$ cat src/rtl/dmem_arbiter_if.sv
// Bundle of both requester ports and the data-memory port of dmem_arbiter.
// slave = arbiter side, master = requesters plus memory.
interface dmem_arbiter_if;
    logic        p0_req;
    logic        p0_we;
    logic [31:0] p0_addr;
    logic [31:0] p0_wdata;
    logic [2:0]  p0_op;
    logic        p0_ack;
    logic        p0_err;
    logic [31:0] p0_rdata;

    logic        p1_req;
    logic        p1_we;
    logic [31:0] p1_addr;
    logic [31:0] p1_wdata;
    logic [2:0]  p1_op;
    logic        p1_ack;
    logic        p1_err;
    logic [31:0] p1_rdata;

    logic        mem_wena;
    logic [31:0] mem_raddr;
    logic [31:0] mem_waddr;
    logic [31:0] mem_wdata;
    logic [2:0]  mem_choose;
    logic [31:0] mem_rdata;

    modport slave (
        input  p0_req, p0_we, p0_addr, p0_wdata, p0_op,
        input  p1_req, p1_we, p1_addr, p1_wdata, p1_op,
        input  mem_rdata,
        output p0_ack, p0_err, p0_rdata,
        output p1_ack, p1_err, p1_rdata,
        output mem_wena, mem_raddr, mem_waddr, mem_wdata, mem_choose
    );

    modport master (
        output p0_req, p0_we, p0_addr, p0_wdata, p0_op,
        output p1_req, p1_we, p1_addr, p1_wdata, p1_op,
        output mem_rdata,
        input  p0_ack, p0_err, p0_rdata,
        input  p1_ack, p1_err, p1_rdata,
        input  mem_wena, mem_raddr, mem_waddr, mem_wdata, mem_choose
    );
endinterface

$ cat src/rtl/dmem_arbiter.sv
// Two-port round-robin arbiter for the big-endian data memory with range/alignment/opcode checks.
// Latency: req seen in cycle N -> ack in N+2; one transaction per 3 cycles, loser waits holding req.
// DMEM_ARB_STAT_EN adds saturating grant/error counters.
module dmem_arbiter #(
    parameter logic [31:0] BASE_ADDR = 32'h1001_0000,
    parameter int unsigned DEPTH     = 1024
`ifdef DMEM_ARB_STAT_EN
    ,
    parameter int unsigned CNT_W     = 16
`endif
) (
    input  logic                clk,
    input  logic                rst,
    dmem_arbiter_if.slave       bus
`ifdef DMEM_ARB_STAT_EN
    ,
    output logic [CNT_W-1:0]    p0_grant_cnt,
    output logic [CNT_W-1:0]    p1_grant_cnt,
    output logic [CNT_W-1:0]    err_cnt
`endif
);
    localparam logic [32:0] DEPTH_W = 33'(DEPTH);

    typedef enum logic [1:0] {IDLE, ACCESS, RESP} state_t;

    state_t      state, state_nx;
    logic        rr_last, sel_q, we_q, err_q;
    logic        grant_vld, grant_sel;
    logic        sel_we;
    logic [31:0] sel_addr, sel_wdata;
    logic [2:0]  sel_op;
    logic [31:0] offset;
    logic [32:0] last_off;
    logic [2:0]  size;
    logic        sel_err;
    logic        p0_ack_q, p1_ack_q, p0_err_q, p1_err_q;
    logic [31:0] p0_rdata_q, p1_rdata_q;
    logic [31:0] mem_addr_q, mem_wdata_q;
    logic [2:0]  mem_choose_q;

    // Winner selection and request validation for the IDLE cycle
    always_comb begin
        grant_vld = bus.p0_req | bus.p1_req;
        grant_sel = (bus.p0_req && bus.p1_req) ? ~rr_last : bus.p1_req;
        sel_we    = grant_sel ? bus.p1_we    : bus.p0_we;
        sel_addr  = grant_sel ? bus.p1_addr  : bus.p0_addr;
        sel_wdata = grant_sel ? bus.p1_wdata : bus.p0_wdata;
        sel_op    = grant_sel ? bus.p1_op    : bus.p0_op;
        case (sel_op)
            3'd0, 3'd1, 3'd5: size = 3'd1;
            3'd2, 3'd3, 3'd7: size = 3'd2;
            default:          size = 3'd4;
        endcase
        offset   = sel_addr - BASE_ADDR;
        last_off = {1'b0, offset} + {30'b0, size} - 33'd1;
        sel_err  = ({1'b0, offset} >= DEPTH_W) || (last_off >= DEPTH_W)
                 || ((size == 3'd2) && sel_addr[0])
                 || ((size == 3'd4) && (sel_addr[1:0] != 2'b00))
                 || (sel_we ? (sel_op < 3'd5) : (sel_op >= 3'd5));
    end

    always_ff @(posedge clk) begin
        if (rst) state <= IDLE;
        else     state <= state_nx;
    end

    always_comb begin
        state_nx = state;
        case (state)
            IDLE:    if (grant_vld) state_nx = ACCESS;
            ACCESS:  state_nx = RESP;
            default: state_nx = IDLE;
        endcase
    end

    always_ff @(posedge clk) begin
        if (rst) begin
            rr_last      <= 1'b1;
            sel_q        <= 1'b0;
            we_q         <= 1'b0;
            err_q        <= 1'b0;
            mem_addr_q   <= '0;
            mem_wdata_q  <= '0;
            mem_choose_q <= '0;
            p0_ack_q     <= 1'b0;
            p1_ack_q     <= 1'b0;
            p0_err_q     <= 1'b0;
            p1_err_q     <= 1'b0;
            p0_rdata_q   <= '0;
            p1_rdata_q   <= '0;
        end else begin
            p0_ack_q <= 1'b0;
            p1_ack_q <= 1'b0;
            p0_err_q <= 1'b0;
            p1_err_q <= 1'b0;
            if (state == IDLE && grant_vld) begin
                sel_q        <= grant_sel;
                rr_last      <= grant_sel;
                we_q         <= sel_we;
                err_q        <= sel_err;
                mem_addr_q   <= sel_addr;
                mem_wdata_q  <= sel_wdata;
                mem_choose_q <= sel_op;
            end
            // Response flops load at the end of ACCESS so they are visible throughout RESP
            if (state == ACCESS) begin
                if (sel_q) begin
                    p1_ack_q   <= 1'b1;
                    p1_err_q   <= err_q;
                    p1_rdata_q <= (!we_q && !err_q) ? bus.mem_rdata : 32'h0;
                end else begin
                    p0_ack_q   <= 1'b1;
                    p0_err_q   <= err_q;
                    p0_rdata_q <= (!we_q && !err_q) ? bus.mem_rdata : 32'h0;
                end
            end
        end
    end

    assign bus.mem_wena   = (state == ACCESS) && we_q && !err_q && !rst;
    assign bus.mem_raddr  = mem_addr_q;
    assign bus.mem_waddr  = mem_addr_q;
    assign bus.mem_wdata  = mem_wdata_q;
    assign bus.mem_choose = mem_choose_q;
    assign bus.p0_ack     = p0_ack_q;
    assign bus.p1_ack     = p1_ack_q;
    assign bus.p0_err     = p0_err_q;
    assign bus.p1_err     = p1_err_q;
    assign bus.p0_rdata   = p0_rdata_q;
    assign bus.p1_rdata   = p1_rdata_q;

`ifdef DMEM_ARB_STAT_EN
    always_ff @(posedge clk) begin
        if (rst) begin
            p0_grant_cnt <= '0;
            p1_grant_cnt <= '0;
            err_cnt      <= '0;
        end else if (state == RESP) begin
            if (!sel_q && p0_grant_cnt != '1) p0_grant_cnt <= p0_grant_cnt + 1'b1;
            if (sel_q && p1_grant_cnt != '1)  p1_grant_cnt <= p1_grant_cnt + 1'b1;
            if (err_q && err_cnt != '1)       err_cnt      <= err_cnt + 1'b1;
        end
    end
`endif
endmodule

$ cat src/flat_wrapper.sv
// flat-port wrapper written by rule: the top's interface ports become plain ports
module dmem_arbiter_flat 
#(
    parameter logic [31:0] BASE_ADDR = 32'h1001_0000,
    parameter int unsigned DEPTH     = 1024

)
  (clk, rst, bus_p0_req, bus_p0_we, bus_p0_addr, bus_p0_wdata, bus_p0_op, bus_p1_req, bus_p1_we, bus_p1_addr, bus_p1_wdata, bus_p1_op, bus_mem_rdata, bus_p0_ack, bus_p0_err, bus_p0_rdata, bus_p1_ack, bus_p1_err, bus_p1_rdata, bus_mem_wena, bus_mem_raddr, bus_mem_waddr, bus_mem_wdata, bus_mem_choose);
  dmem_arbiter_if bus_i ();
  input  logic clk;
  input  logic rst;
  input wire logic [$bits(bus_i.p0_req)-1:0] bus_p0_req;
  input wire logic [$bits(bus_i.p0_we)-1:0] bus_p0_we;
  input wire logic [$bits(bus_i.p0_addr)-1:0] bus_p0_addr;
  input wire logic [$bits(bus_i.p0_wdata)-1:0] bus_p0_wdata;
  input wire logic [$bits(bus_i.p0_op)-1:0] bus_p0_op;
  input wire logic [$bits(bus_i.p1_req)-1:0] bus_p1_req;
  input wire logic [$bits(bus_i.p1_we)-1:0] bus_p1_we;
  input wire logic [$bits(bus_i.p1_addr)-1:0] bus_p1_addr;
  input wire logic [$bits(bus_i.p1_wdata)-1:0] bus_p1_wdata;
  input wire logic [$bits(bus_i.p1_op)-1:0] bus_p1_op;
  input wire logic [$bits(bus_i.mem_rdata)-1:0] bus_mem_rdata;
  output wire logic [$bits(bus_i.p0_ack)-1:0] bus_p0_ack;
  output wire logic [$bits(bus_i.p0_err)-1:0] bus_p0_err;
  output wire logic [$bits(bus_i.p0_rdata)-1:0] bus_p0_rdata;
  output wire logic [$bits(bus_i.p1_ack)-1:0] bus_p1_ack;
  output wire logic [$bits(bus_i.p1_err)-1:0] bus_p1_err;
  output wire logic [$bits(bus_i.p1_rdata)-1:0] bus_p1_rdata;
  output wire logic [$bits(bus_i.mem_wena)-1:0] bus_mem_wena;
  output wire logic [$bits(bus_i.mem_raddr)-1:0] bus_mem_raddr;
  output wire logic [$bits(bus_i.mem_waddr)-1:0] bus_mem_waddr;
  output wire logic [$bits(bus_i.mem_wdata)-1:0] bus_mem_wdata;
  output wire logic [$bits(bus_i.mem_choose)-1:0] bus_mem_choose;
  assign bus_i.p0_req = bus_p0_req;
  assign bus_i.p0_we = bus_p0_we;
  assign bus_i.p0_addr = bus_p0_addr;
  assign bus_i.p0_wdata = bus_p0_wdata;
  assign bus_i.p0_op = bus_p0_op;
  assign bus_i.p1_req = bus_p1_req;
  assign bus_i.p1_we = bus_p1_we;
  assign bus_i.p1_addr = bus_p1_addr;
  assign bus_i.p1_wdata = bus_p1_wdata;
  assign bus_i.p1_op = bus_p1_op;
  assign bus_i.mem_rdata = bus_mem_rdata;
  assign bus_p0_ack = bus_i.p0_ack;
  assign bus_p0_err = bus_i.p0_err;
  assign bus_p0_rdata = bus_i.p0_rdata;
  assign bus_p1_ack = bus_i.p1_ack;
  assign bus_p1_err = bus_i.p1_err;
  assign bus_p1_rdata = bus_i.p1_rdata;
  assign bus_mem_wena = bus_i.mem_wena;
  assign bus_mem_raddr = bus_i.mem_raddr;
  assign bus_mem_waddr = bus_i.mem_waddr;
  assign bus_mem_wdata = bus_i.mem_wdata;
  assign bus_mem_choose = bus_i.mem_choose;
  dmem_arbiter #(.BASE_ADDR(BASE_ADDR), .DEPTH(DEPTH)) u_core (.clk(clk), .rst(rst), .bus(bus_i));
endmodule
$ cat config.mk
export PLATFORM = asap7
export DESIGN_NAME = dmem_arbiter_flat
export DESIGN_NICKNAME = d
export VERILOG_FILES = /design/src/rtl/dmem_arbiter_if.sv /design/src/rtl/dmem_arbiter.sv /design/src/flat_wrapper.sv
export SDC_FILE = /design/constraint.sdc
export NUM_CORES = 1
export LEC_CHECK = 0
export BUFFER_PORTS_ARGS = -buffer_cell BUFx2_ASAP7_75t_R
export CELL_PAD_IN_SITES_DETAIL_PLACEMENT = 0
export CELL_PAD_IN_SITES_GLOBAL_PLACEMENT = 1
export CORE_MARGIN = 2
export CORE_UTILIZATION = 35
export CORNER = WC
export DETAILED_ROUTE_END_ITERATION = 6
export PLACE_DENSITY_LB_ADDON = 0.1
export SKIP_CTS_REPAIR_TIMING = 1
export SYNTH_ARGS = -nofsm -noshare
export SYNTH_HDL_FRONTEND = slang
export SYNTH_SLANG_ARGS = --single-unit
$ cat constraint.sdc
# times in ps, capacitances in fF
create_clock -name clk -period 500 [get_ports clk]
set_clock_uncertainty 10 [all_clocks]
set_input_delay 75 -clock clk [delete_from_list [all_inputs] [get_ports clk]]
set_output_delay 75 -clock clk [all_outputs]
set_load 2 [all_outputs]
==> results summary, run 1 <==
The run finished with clean final reports. The critical path start-end classification is flip-flop to flip-flop. The adder and majority gate portion of the synthesized area came out at 0. The worst slack at placement came out at 36.4 ps. The final routed wirelength across all metal layers is 3190 um. The required time of the critical path came out at 610 ps. The horizontal extent of the die is 21.9 um. The netlist uses 26 different library cells.

The multi-input combinational cells in the finished layout cover a total of 47.5 sq um. Timing would allow up to 2.14 GHz. The first-pass GRT wire length is 4690 um. TritonCTS built the clock tree. The arrival time at the worst endpoint is 577 ps.

The first-iteration detailed-routing DRC count is 165. The worst max-slew margin expressed relative to the limit came out at 0.276. The initial cell density of the core is 0.359. Across the whole layout, storage elements account for 41.1 sq um. After routing the design area is 131 sq um. The max-slew violation count is 0. The average vias per placed instance came out at 6.48. The final cycle utilization of the critical path is 0.933.

The final-report setup violation count came out at 0. The compound-gate portion of the synthesized area came out at 0.216. The count of synthesis-stage warnings from yosys came out at 1. During I/O placement, the number of pins put on the boundary was 340. The cell count after synthesis is 1010. When the netlist entered floorplanning its net count stood at 1182.

After detailed placement, the total cell area comes to 125 sq um. The latest clock arrival within the worst-skew pair is 124 ps. After synthesis, the largest family of logic cells by area is compound AO/OA/AOI/OAI gates. Across every metal layer, demand over resource in global routing totals 0.0787. The estimated wirelength of the detail-placed design came out at 2470 um. The most used flip-flop cell after synthesis is DFFHQNx1.

The total clock sinks came out at 141. The wire length per cell is 2.46 um. The pin count of the biggest net entering global routing came out at 67. The core region is 313 sq um. The analysis attributes to cell leakage a power of 1700 nW. The post-synthesis share of cell area spent on xor and xnor gates came out at 0.00286.

STA classifies the critical path startpoint as a flip-flop. The mapped netlist covers 112 sq um. The ratio of total power to cell area is 6050 nW/um^2. STA classifies the critical path endpoint as a flip-flop. The peak supply drop came out at 2.67 mV.

Counting flops and latches in the post-synthesis netlist gives 141. The layout overhead on the synthesized area came out at 17.1%. The number of nets with antenna violations after detailed routing came out at 0.

The overall overflow remaining after global route came out at 0. The CTS root buffer is BUFx4. Counting the fill cells in the layout gives 1768.

Max-cap violations in this run came to 0. The die area came out at 480 sq um. The post-detailed-route DRC marker count is 0. The number of CTS-inserted buffers is 17. The global placer's final weighted congestion is 0.564. The mean area per synthesized cell is 0.111 sq um. The H-tree generated during clock tree synthesis spans 4 levels. Setup repair after global routing left no endpoint under its margin. The worst setup margin came out at 33.4 ps. Buffers placed on the I/O ports in this run total 339. The sequential fraction of the synthesis area came out at 0.366.

The hold violation total from the final report is 0. The share of synthesized cell area in and, or, nand and nor gates is 0.205. The min-delay analysis places its worst path in the category input port to flip-flop. After clock tree synthesis, the clock-pin slew on the worst setup and hold paths is 24 ps. The iteration count of the initial detailed-routing pass came out at 4. The actual transition at the worst max-transition pin came out at 232 ps. The antenna diode instance count is 0.

The peak fanout along the critical path is 17. The die height is 21.9 um. The clock tree buffer depth is 2. The number of global-route vias before repair came out at 7918.

The fraction of final layout cells sized beyond drive strength 1 is 0.523. The number of core rows is 65. The clock period could shrink to 467 ps. The via count of the routed design came out at 8415. The final sum of negative setup slack is 0 ps. Counting flops with an async set or reset pin after synthesis yields a share of 0. In the final design database the tool counted 1327 nets.
cell type report:
class                      count  area share
timing repair buffer         357       0.201
multi-input combinational    488       0.362
inverter                     150      0.0506
clock inverter                 6     0.00333
sequential                   141       0.313
tap                          130      0.0289
clock buffer                  26      0.0408
sequential cells by signal, indices dropped and copies added (netlist names), 2 cells and up:
| register | flops |
|---|---|
| u_core.bus.p0_rdata | 32 |
| u_core.bus.p1_rdata | 32 |
| u_core.state | 2 |
| u_core.bus.mem_raddr | 32 |
| u_core.bus.mem_choose | 3 |
| u_core.bus.mem_wdata | 32 |
cell families (layout without fill, tap and decap cells):
kind of cell    count (synthesis)  count (layout)
buf+inv                       381             539
flops                         141             141
xor+xnor                        2               2
compound gates                226             226
simple gates                  260             260
power by group:
part	internal, mW	total [mW]	switching [mW]
registers	0.298	0.315	0.0168
logic	0.0988	0.194	0.0942
clock network	0.179	0.285	0.106
total	0.575	0.794	0.217
cell usage after synthesis, types with 3 or more instances:
cell      number  area share
BUFx2        228        0.15
INVx1        147       0.057
DFFHQNx1     141        0.37
OA211x2      138        0.14
NAND2x1      133        0.10
AO21x1        79       0.062
AND2x2        68       0.053
AND3x1        38       0.030
OR4x1          5      0.0045
OR5x1          5      0.0052
NOR2x1         4      0.0031
OR3x1          4      0.0031
OA21x2         3      0.0027
worst max-delay path, stage by stage (launching register included):
cell,delay (ps)
DFFHQNx1,114
INVx2,28
AO21x2,72
BUFx2,68
AND3x1,34
OR2x2,34
OR4x1,58
OA31x2,39
through the flow:
| step | hold WS [ps] | power, mW | util | instances |
|---|---|---|---|---|
| after global placement | 101 | 0.520 | 0.401 | 1265 |
| after detailed placement | 100 | 0.520 | 0.401 | 1265 |
| after floorplan | 87.3 | 0.483 | - | 1010 |
| final | 8.27 | 0.794 | 0.420 | 1298 |
| after global routing | 1.94 | 0.823 | 0.420 | 1298 |
| after CTS | -18.8 | 0.803 | 0.420 | 1297 |
worst paths after layout:
check	startpoint	endpoint	slack, ps	depth (start not counted)
setup / recovery	u_core.rr_last	u_core.err_q	33	7
hold / removal	rst	u_core.bus.p1_ack	8	3
setup reg to reg	u_core.rr_last	u_core.err_q	33	7
hold reg to reg	u_core.state[1]	u_core.state[1]	101	1
placed cells by master, fill, tap and decap left out, drive strengths merged:
cell type  count
OR4            5
INV          156
OA211        138
DFFHQN       141
AOI211         1
XOR2           2
OR5            5
OA21           3
AO221          1
OA31           1
OR2            2
AND2          68
NAND2        133
AND4           1
NOR2           4
AOI21          2
AO21          80
AND3          38
OR3            4
BUF          383
routing by layer:
layer / GRT usage / vias to the layer above / wire length, um
M4: 0.0605 / 219 / 458
M6: 0 / 0 / 0
M2: 0.154 / 4268 / 1170
M7: 0 / - / 0
M5: 0.0476 / 0 / 315
M3: 0.132 / 541 / 1250
M1: - / 3387 / -
(Power assumes the default switching activity.)
==> run 2: changes to the inputs <==
CORE_UTILIZATION = 37   (was 35)
==> results summary, run 2 (synthesis gave the netlist of run 1 again) <==
Setup repair after global routing missed its margin: false (unchanged). The worst slack at placement came out at 36.7 ps (was 36.4 ps). Leading cell types in the layout, fill and taps excluded: 346 x BUFx2, 146 x INVx1, 139 x DFFHQNx1 (was 348 x BUFx2, 146 x INVx1, 139 x DFFHQNx1). The final routed wirelength across all metal layers is 3160 um (was 3190 um).

The wire length per cell is 2.44 um (was 2.46 um). The final critical delay including setup and external delays was 467 ps (about the same). The CTS tree was done (unchanged). The sort of element at the start of the critical path was a flip-flop (unchanged). The leakage component of the power came out at 1720 nW (was 1700 nW). The total clock sinks is 141 (unchanged). The clock transition at the registers of the reported paths came out at 24 ps (about the same).

The number of levels in the clock H-tree is 4 (unchanged). The number of core rows came out at 63 (was 65). The number of nets with antenna violations after detailed routing came to 0 (unchanged).

The M3 routed wirelength came out at 1220 um (was 1250 um). The gate family responsible for the most delay along the worst path is compound AO/OA/AOI/OAI gates (was simple AND/OR/NAND/NOR gates). The horizontal extent of the die came out at 21.4 um (was 21.9 um).

The peak supply drop came to 1.90 mV (was 2.67 mV). The antenna diode instance count is 0 (unchanged). The initial cell density of the core is 0.381 (was 0.359).

The number of CTS-inserted buffers came out at 17 (unchanged). The hold violation total from the final report is 0 (unchanged). The post-detailed-route DRC marker count came out at 0 (unchanged). The number of global-route vias before repair is 8025 (was 7918). The actual transition at the worst max-transition pin was 259 ps (was 232 ps).

The worst max-slew margin expressed relative to the limit came out at 0.191 (was 0.276). The die height came to 21.4 um (was 21.9 um). The placed cell count came out at 1262 (was 1265). The critical path start-end classification is flip-flop to flip-flop (unchanged). The peak fanout along the critical path is 15 (was 17). The max-slew violation count came to 0 (unchanged). The overall overflow remaining after global route was 0 (unchanged). The via count of the routed design is 8400 (was 8415).

The count of filler cells inserted in the layout was 1692 (was 1768). The iteration count of the initial detailed-routing pass came out at 3 (was 4). Result of the run: completed (unchanged). The first-pass GRT wire length came out at 4660 um (was 4690 um). The global placer's final weighted congestion came to 0.557 (was 0.564).

The number of top-level pins is 340 (unchanged). The pin count of the biggest net entering global routing was 85 (was 67). The final sum of negative setup slack came out at 0 ps (unchanged). The wire length on M4 came out at 408 um (was 458 um). The final cycle utilization of the critical path is 0.935 (was 0.933).

The clock tree buffer depth came out at 2 (unchanged). The die area was 459 sq um (was 480 sq um). The end-of-flow core utilization came out at 0.448 (was 0.420).

The latest clock arrival within the worst-skew pair came out at 124 ps (about the same). The total of max-cap violations came out at 0 (unchanged). The length of routed wiring on M2 is 1190 um (was 1170 um). The total area of multi-input combinational cells is 47.5 sq um (unchanged). The final-report setup violation count came to 0 (unchanged).

The post-layout instance area is 132 sq um (was 131 sq um). The worst setup margin came out at 32.6 ps (was 33.4 ps). The first-iteration detailed-routing DRC count came out at 192 (was 165). The area taken by flip-flops and latches is 41.1 sq um (unchanged). The layout overhead on the synthesized area came out at 17.8% (was 17.1%). The maximum clock rate came out at 2.14 GHz (about the same). The count of input and output buffers came out at 339 (unchanged).

The average vias per placed instance is 6.49 (was 6.48). The arrival time at the worst endpoint is 568 ps (was 577 ps). The number of non-filler instances in the completed layout is 1294 (was 1298).

The estimated wirelength of the detail-placed design came to 2430 um (was 2470 um). Cell-by-cell trace of the critical path: INVx2 > AO21x2 > BUFx3 > BUFx2 > AND2x2 > AO21x1 > OA211x2 (was INVx2 > AO21x2 > BUFx2 > AND3x1 > OR2x2 > OR4x1 > OA31x2). The ratio of total power to cell area came out at 6160 nW/um^2 (was 6050 nW/um^2). The worst hold-check path type is input port to flip-flop (unchanged). The final net count is 1328 (was 1327). The CTS root buffer is BUFx4 (unchanged).

The fraction of final layout cells sized beyond drive strength 1 is 0.523 (unchanged). The leading cell type in the layout, fill and taps excluded was BUFx2 (unchanged). The type of element capturing the critical path is a flip-flop (unchanged). The highest-delay cell along the critical path is DFFHQNx1 (unchanged). The area of the placeable core came out at 295 sq um (was 313 sq um). The required time of the critical path was 601 ps (was 610 ps).

The maximum single-stage delay on the critical path is 115 ps (was 114 ps). The count of buffer and inverter cells on the critical path was 3 (was 2). The global-route usage over all layers came out at 0.0816 (was 0.0787). The area of placed instances is 126 sq um (was 125 sq um).
==> run 2: layer usage <==
layer  vias to the layer above  share of wire  global-route usage
M7                           -              0                   0
M6                           0              0                   0
M5                           0           0.11              0.0519
M4                         252           0.13              0.0569
M3                         512           0.39               0.136
M2                        4248           0.38               0.163
M1                        3388              -                   -
==> run 2: stage by stage <==
step                hold slack, ps  power, mW
detailed placement             100      0.521
finish                        10.4      0.813
floorplan                     87.3      0.483
global route                  3.30      0.842
CTS                          -15.5      0.822
global placement               101      0.522
==> run 2: final timing paths <==
path              startpoint                        to  slack, ps  cells after the start
max           u_core.rr_last  u_core.bus.mem_choose[1]         33                      7
min                      rst         u_core.bus.p1_ack         10                      3
max reg2reg   u_core.rr_last  u_core.bus.mem_choose[1]         33                      7
min reg2reg  u_core.state[1]           u_core.state[1]        100                      1
==> run 2: cell type report <==
cell class	count	share of cell area
tap	126	0.0278
sequential	141	0.311
timing repair buffer	358	0.203
multi-input combinational	488	0.360
clock buffer	24	0.0414
inverter	150	0.0503
clock inverter	7	0.00684
==> run 2: tightest hold or removal path: cells and delay by family <==
family                 cells  cell delay, ps
AND/OR/NAND/NOR            1              26
buffers and inverters      2              63
==> run 2: report_power, final <==
group | switching (mW) | internal, mW | total, mW
Sequential | 0.0179 | 0.298 | 0.316
Combinational | 0.0933 | 0.0995 | 0.194
Clock | 0.114 | 0.189 | 0.303
Total | 0.225 | 0.587 | 0.813
==> run 3: changes to the inputs <==
BUFFER_PORTS_ARGS = -buffer_cell BUFx3_ASAP7_75t_R   (was -buffer_cell BUFx2_ASAP7_75t_R)
==> results summary, run 3 (synthesis gave the netlist of run 1 again) <==
The horizontal extent of the die is 21.4 um (unchanged). The ratio of total power to cell area is 6070 nW/um^2 (was 6160 nW/um^2). The estimated wirelength of the detail-placed design is 2450 um (was 2430 um). The beginning of the worst register-to-register path is u_core.rr_last (unchanged). The max-slew violation count was 0 (unchanged). The number of global-route vias before repair came out at 7924 (was 8025).

The CTS root buffer is BUFx4 (unchanged). The fraction of final layout cells sized beyond drive strength 1 is 0.523 (about the same). The M4 capacity usage during global routing is 0.0563 (was 0.0569).

The fraction of M2 tracks used by global routing is 0.163 (about the same). The final net count is 1327 (was 1328). The last element of the critical path is u_core.err_q (was u_core.bus.mem_choose[1]). The worst hold-check path type was input port to flip-flop (unchanged).

The number of levels in the clock H-tree is 4 (unchanged). Result of the run: completed (unchanged). The maximum clock rate is 2.17 GHz (was 2.14 GHz). The area of placed instances is 130 sq um (was 126 sq um).

Setup repair after global routing missed its margin: false (unchanged). The number of CTS-inserted buffers was 17 (unchanged). The post-detailed-route DRC marker count came out at 0 (unchanged). The worst max-slew margin expressed relative to the limit came out at 0.457 (was 0.191). The final routed wirelength across all metal layers is 3170 um (was 3160 um). The average vias per placed instance is 6.56 (was 6.49). The peak fanout along the critical path came out at 19 (was 15). The required time of the critical path came out at 609 ps (was 601 ps).

The overall overflow remaining after global route was 0 (unchanged). The via count of the routed design came out at 8479 (was 8400). The start point of the critical path is u_core.rr_last (unchanged). The internal reg-to-reg setup slack is 38 ps (was 33 ps).

The leading cell type in the layout, fill and taps excluded was BUFx3 (was BUFx2). The global placer's final weighted congestion came out at 0.553 (was 0.557). The final-report setup violation count is 0 (unchanged). The peak supply drop is 2.13 mV (was 1.90 mV). The first-iteration detailed-routing DRC count is 180 (was 192). The iteration count of the initial detailed-routing pass came out at 4 (was 3). The latest clock arrival within the worst-skew pair came out at 122 ps (was 124 ps).

The final sum of negative setup slack was 0 ps (unchanged). The number of top-level pins came to 340 (unchanged). The leakage component of the power came to 1940 nW (was 1720 nW).

The initial cell density of the core came out at 0.381 (unchanged). The number of nets with antenna violations after detailed routing came out at 0 (unchanged). The sort of element at the start of the critical path was a flip-flop (unchanged). The count of cells along the worst register-to-register path is 7 (unchanged). The actual transition at the worst max-transition pin is 174 ps (was 259 ps). The global routing M3 resource utilization came out at 0.132 (was 0.136).

The length of routed wiring on M2 is 1170 um (was 1190 um). The type of element capturing the critical path is a flip-flop (unchanged). The total of max-cap violations was 0 (unchanged).

The wire length on M4 was 416 um (was 408 um). The count of input and output buffers is 339 (unchanged). The endpoint of the most critical register-to-register path is u_core.err_q (was u_core.bus.mem_choose[1]). The maximum single-stage delay on the critical path is 113 ps (was 115 ps). The global-route usage over all layers is 0.0812 (was 0.0816). The number of core rows came out at 63 (unchanged). The M3 routed wirelength is 1220 um (about the same).

The clock transition at the registers of the reported paths was 24 ps (about the same). The critical path start-end classification is flip-flop to flip-flop (unchanged). The CTS tree is done (unchanged). The layer with the highest usage after global routing was M2 (unchanged).

The area of the placeable core came out at 295 sq um (unchanged). The highest-delay cell along the critical path is DFFHQNx1 (unchanged). The hold violation total from the final report came to 0 (unchanged). The wire length per cell came out at 2.45 um (was 2.44 um). The die area is 459 sq um (unchanged). The total clock sinks is 141 (unchanged).

The first-pass GRT wire length was 4630 um (was 4660 um). Cell-by-cell trace of the critical path: INVx2 > AO21x2 > BUFx2 > AND3x1 > OR2x2 > OR4x1 > OA31x2 (was INVx2 > AO21x2 > BUFx3 > BUFx2 > AND2x2 > AO21x1 > OA211x2). The final cycle utilization of the critical path came out at 0.924 (was 0.935). The critical hold path startpoint is rst (unchanged). The pin count of the biggest net entering global routing is 67 (was 85). The antenna diode instance count was 0 (unchanged). The layout overhead on the synthesized area came to 21.9% (was 17.8%). The die height came to 21.4 um (unchanged). The arrival time at the worst endpoint is 571 ps (was 568 ps). The count of filler cells inserted in the layout is 1670 (was 1692). The post-layout instance area was 137 sq um (was 132 sq um). Leading cell types in the layout, fill and taps excluded: 343 x BUFx3, 146 x INVx1, 139 x DFFHQNx1 (was 346 x BUFx2, 146 x INVx1, 139 x DFFHQNx1). The clock tree buffer depth was 2 (unchanged). The final critical delay including setup and external delays came out at 462 ps (was 467 ps).
==> run 3: worst min path at each step <==
stage	endpoint	depth (start not counted)	slack, ps
after global placement	u_core.state[1]	1	102
after global routing	u_core.bus.p0_rdata[26]	3	5
after CTS	u_core.bus.p1_ack	2	-27
final	u_core.bus.p0_err	4	9
after detailed placement	u_core.state[1]	1	100
after floorplan	u_core.state[1]	1	87
==> run 3: cell type report <==
cell class	instances	area [sq um]	share of cell area
flip-flops and latches	141	41.1	0.301
inverters	150	6.65	0.0486
repair buffers	357	31.5	0.230
clock inverters	7	0.904	0.00661
well taps	126	3.67	0.0269
clock buffers	24	5.47	0.0400
multi-input cells	488	47.5	0.347
==> run 3: power by group <==
group,internal (mW),switching [mW],total (mW),leakage (nW)
logic,0.115,0.0952,0.212,1420
clock network,0.189,0.114,0.303,127
registers,0.298,0.0169,0.315,387
total,0.602,0.226,0.830,1940
==> run 3: metrics by stage <==
stage                     cells  worst slack, ps  power [mW]  hold WS, ps   util
after floorplan            1010             81.8       0.483         87.3      -
after global placement     1260             44.6       0.539          102  0.442
after detailed placement   1260             40.1       0.538          100  0.442
after CTS                  1291             38.0       0.837        -26.7  0.464
after global routing       1293             18.0       0.857         4.65  0.464
final                      1293             38.2       0.830         8.54  0.464
==> run 3: metal layers <==
layer	part of all wire	vias up
M7	0	-
M6	0	0
M5	0.11	0
M4	0.13	243
M3	0.38	558
M2	0.37	4292
M1	-	3386
==> run 3: worst max-delay path, delay by kind of cell, from the launching register on <==
| family | cells | cell delay, ps |
|---|---|---|
| DFF | 1 | 113 |
| buffers and inverters | 2 | 93 |
| AOI/OAI and AO/OA | 2 | 114 |
| and+or+nand+nor | 3 | 126 |
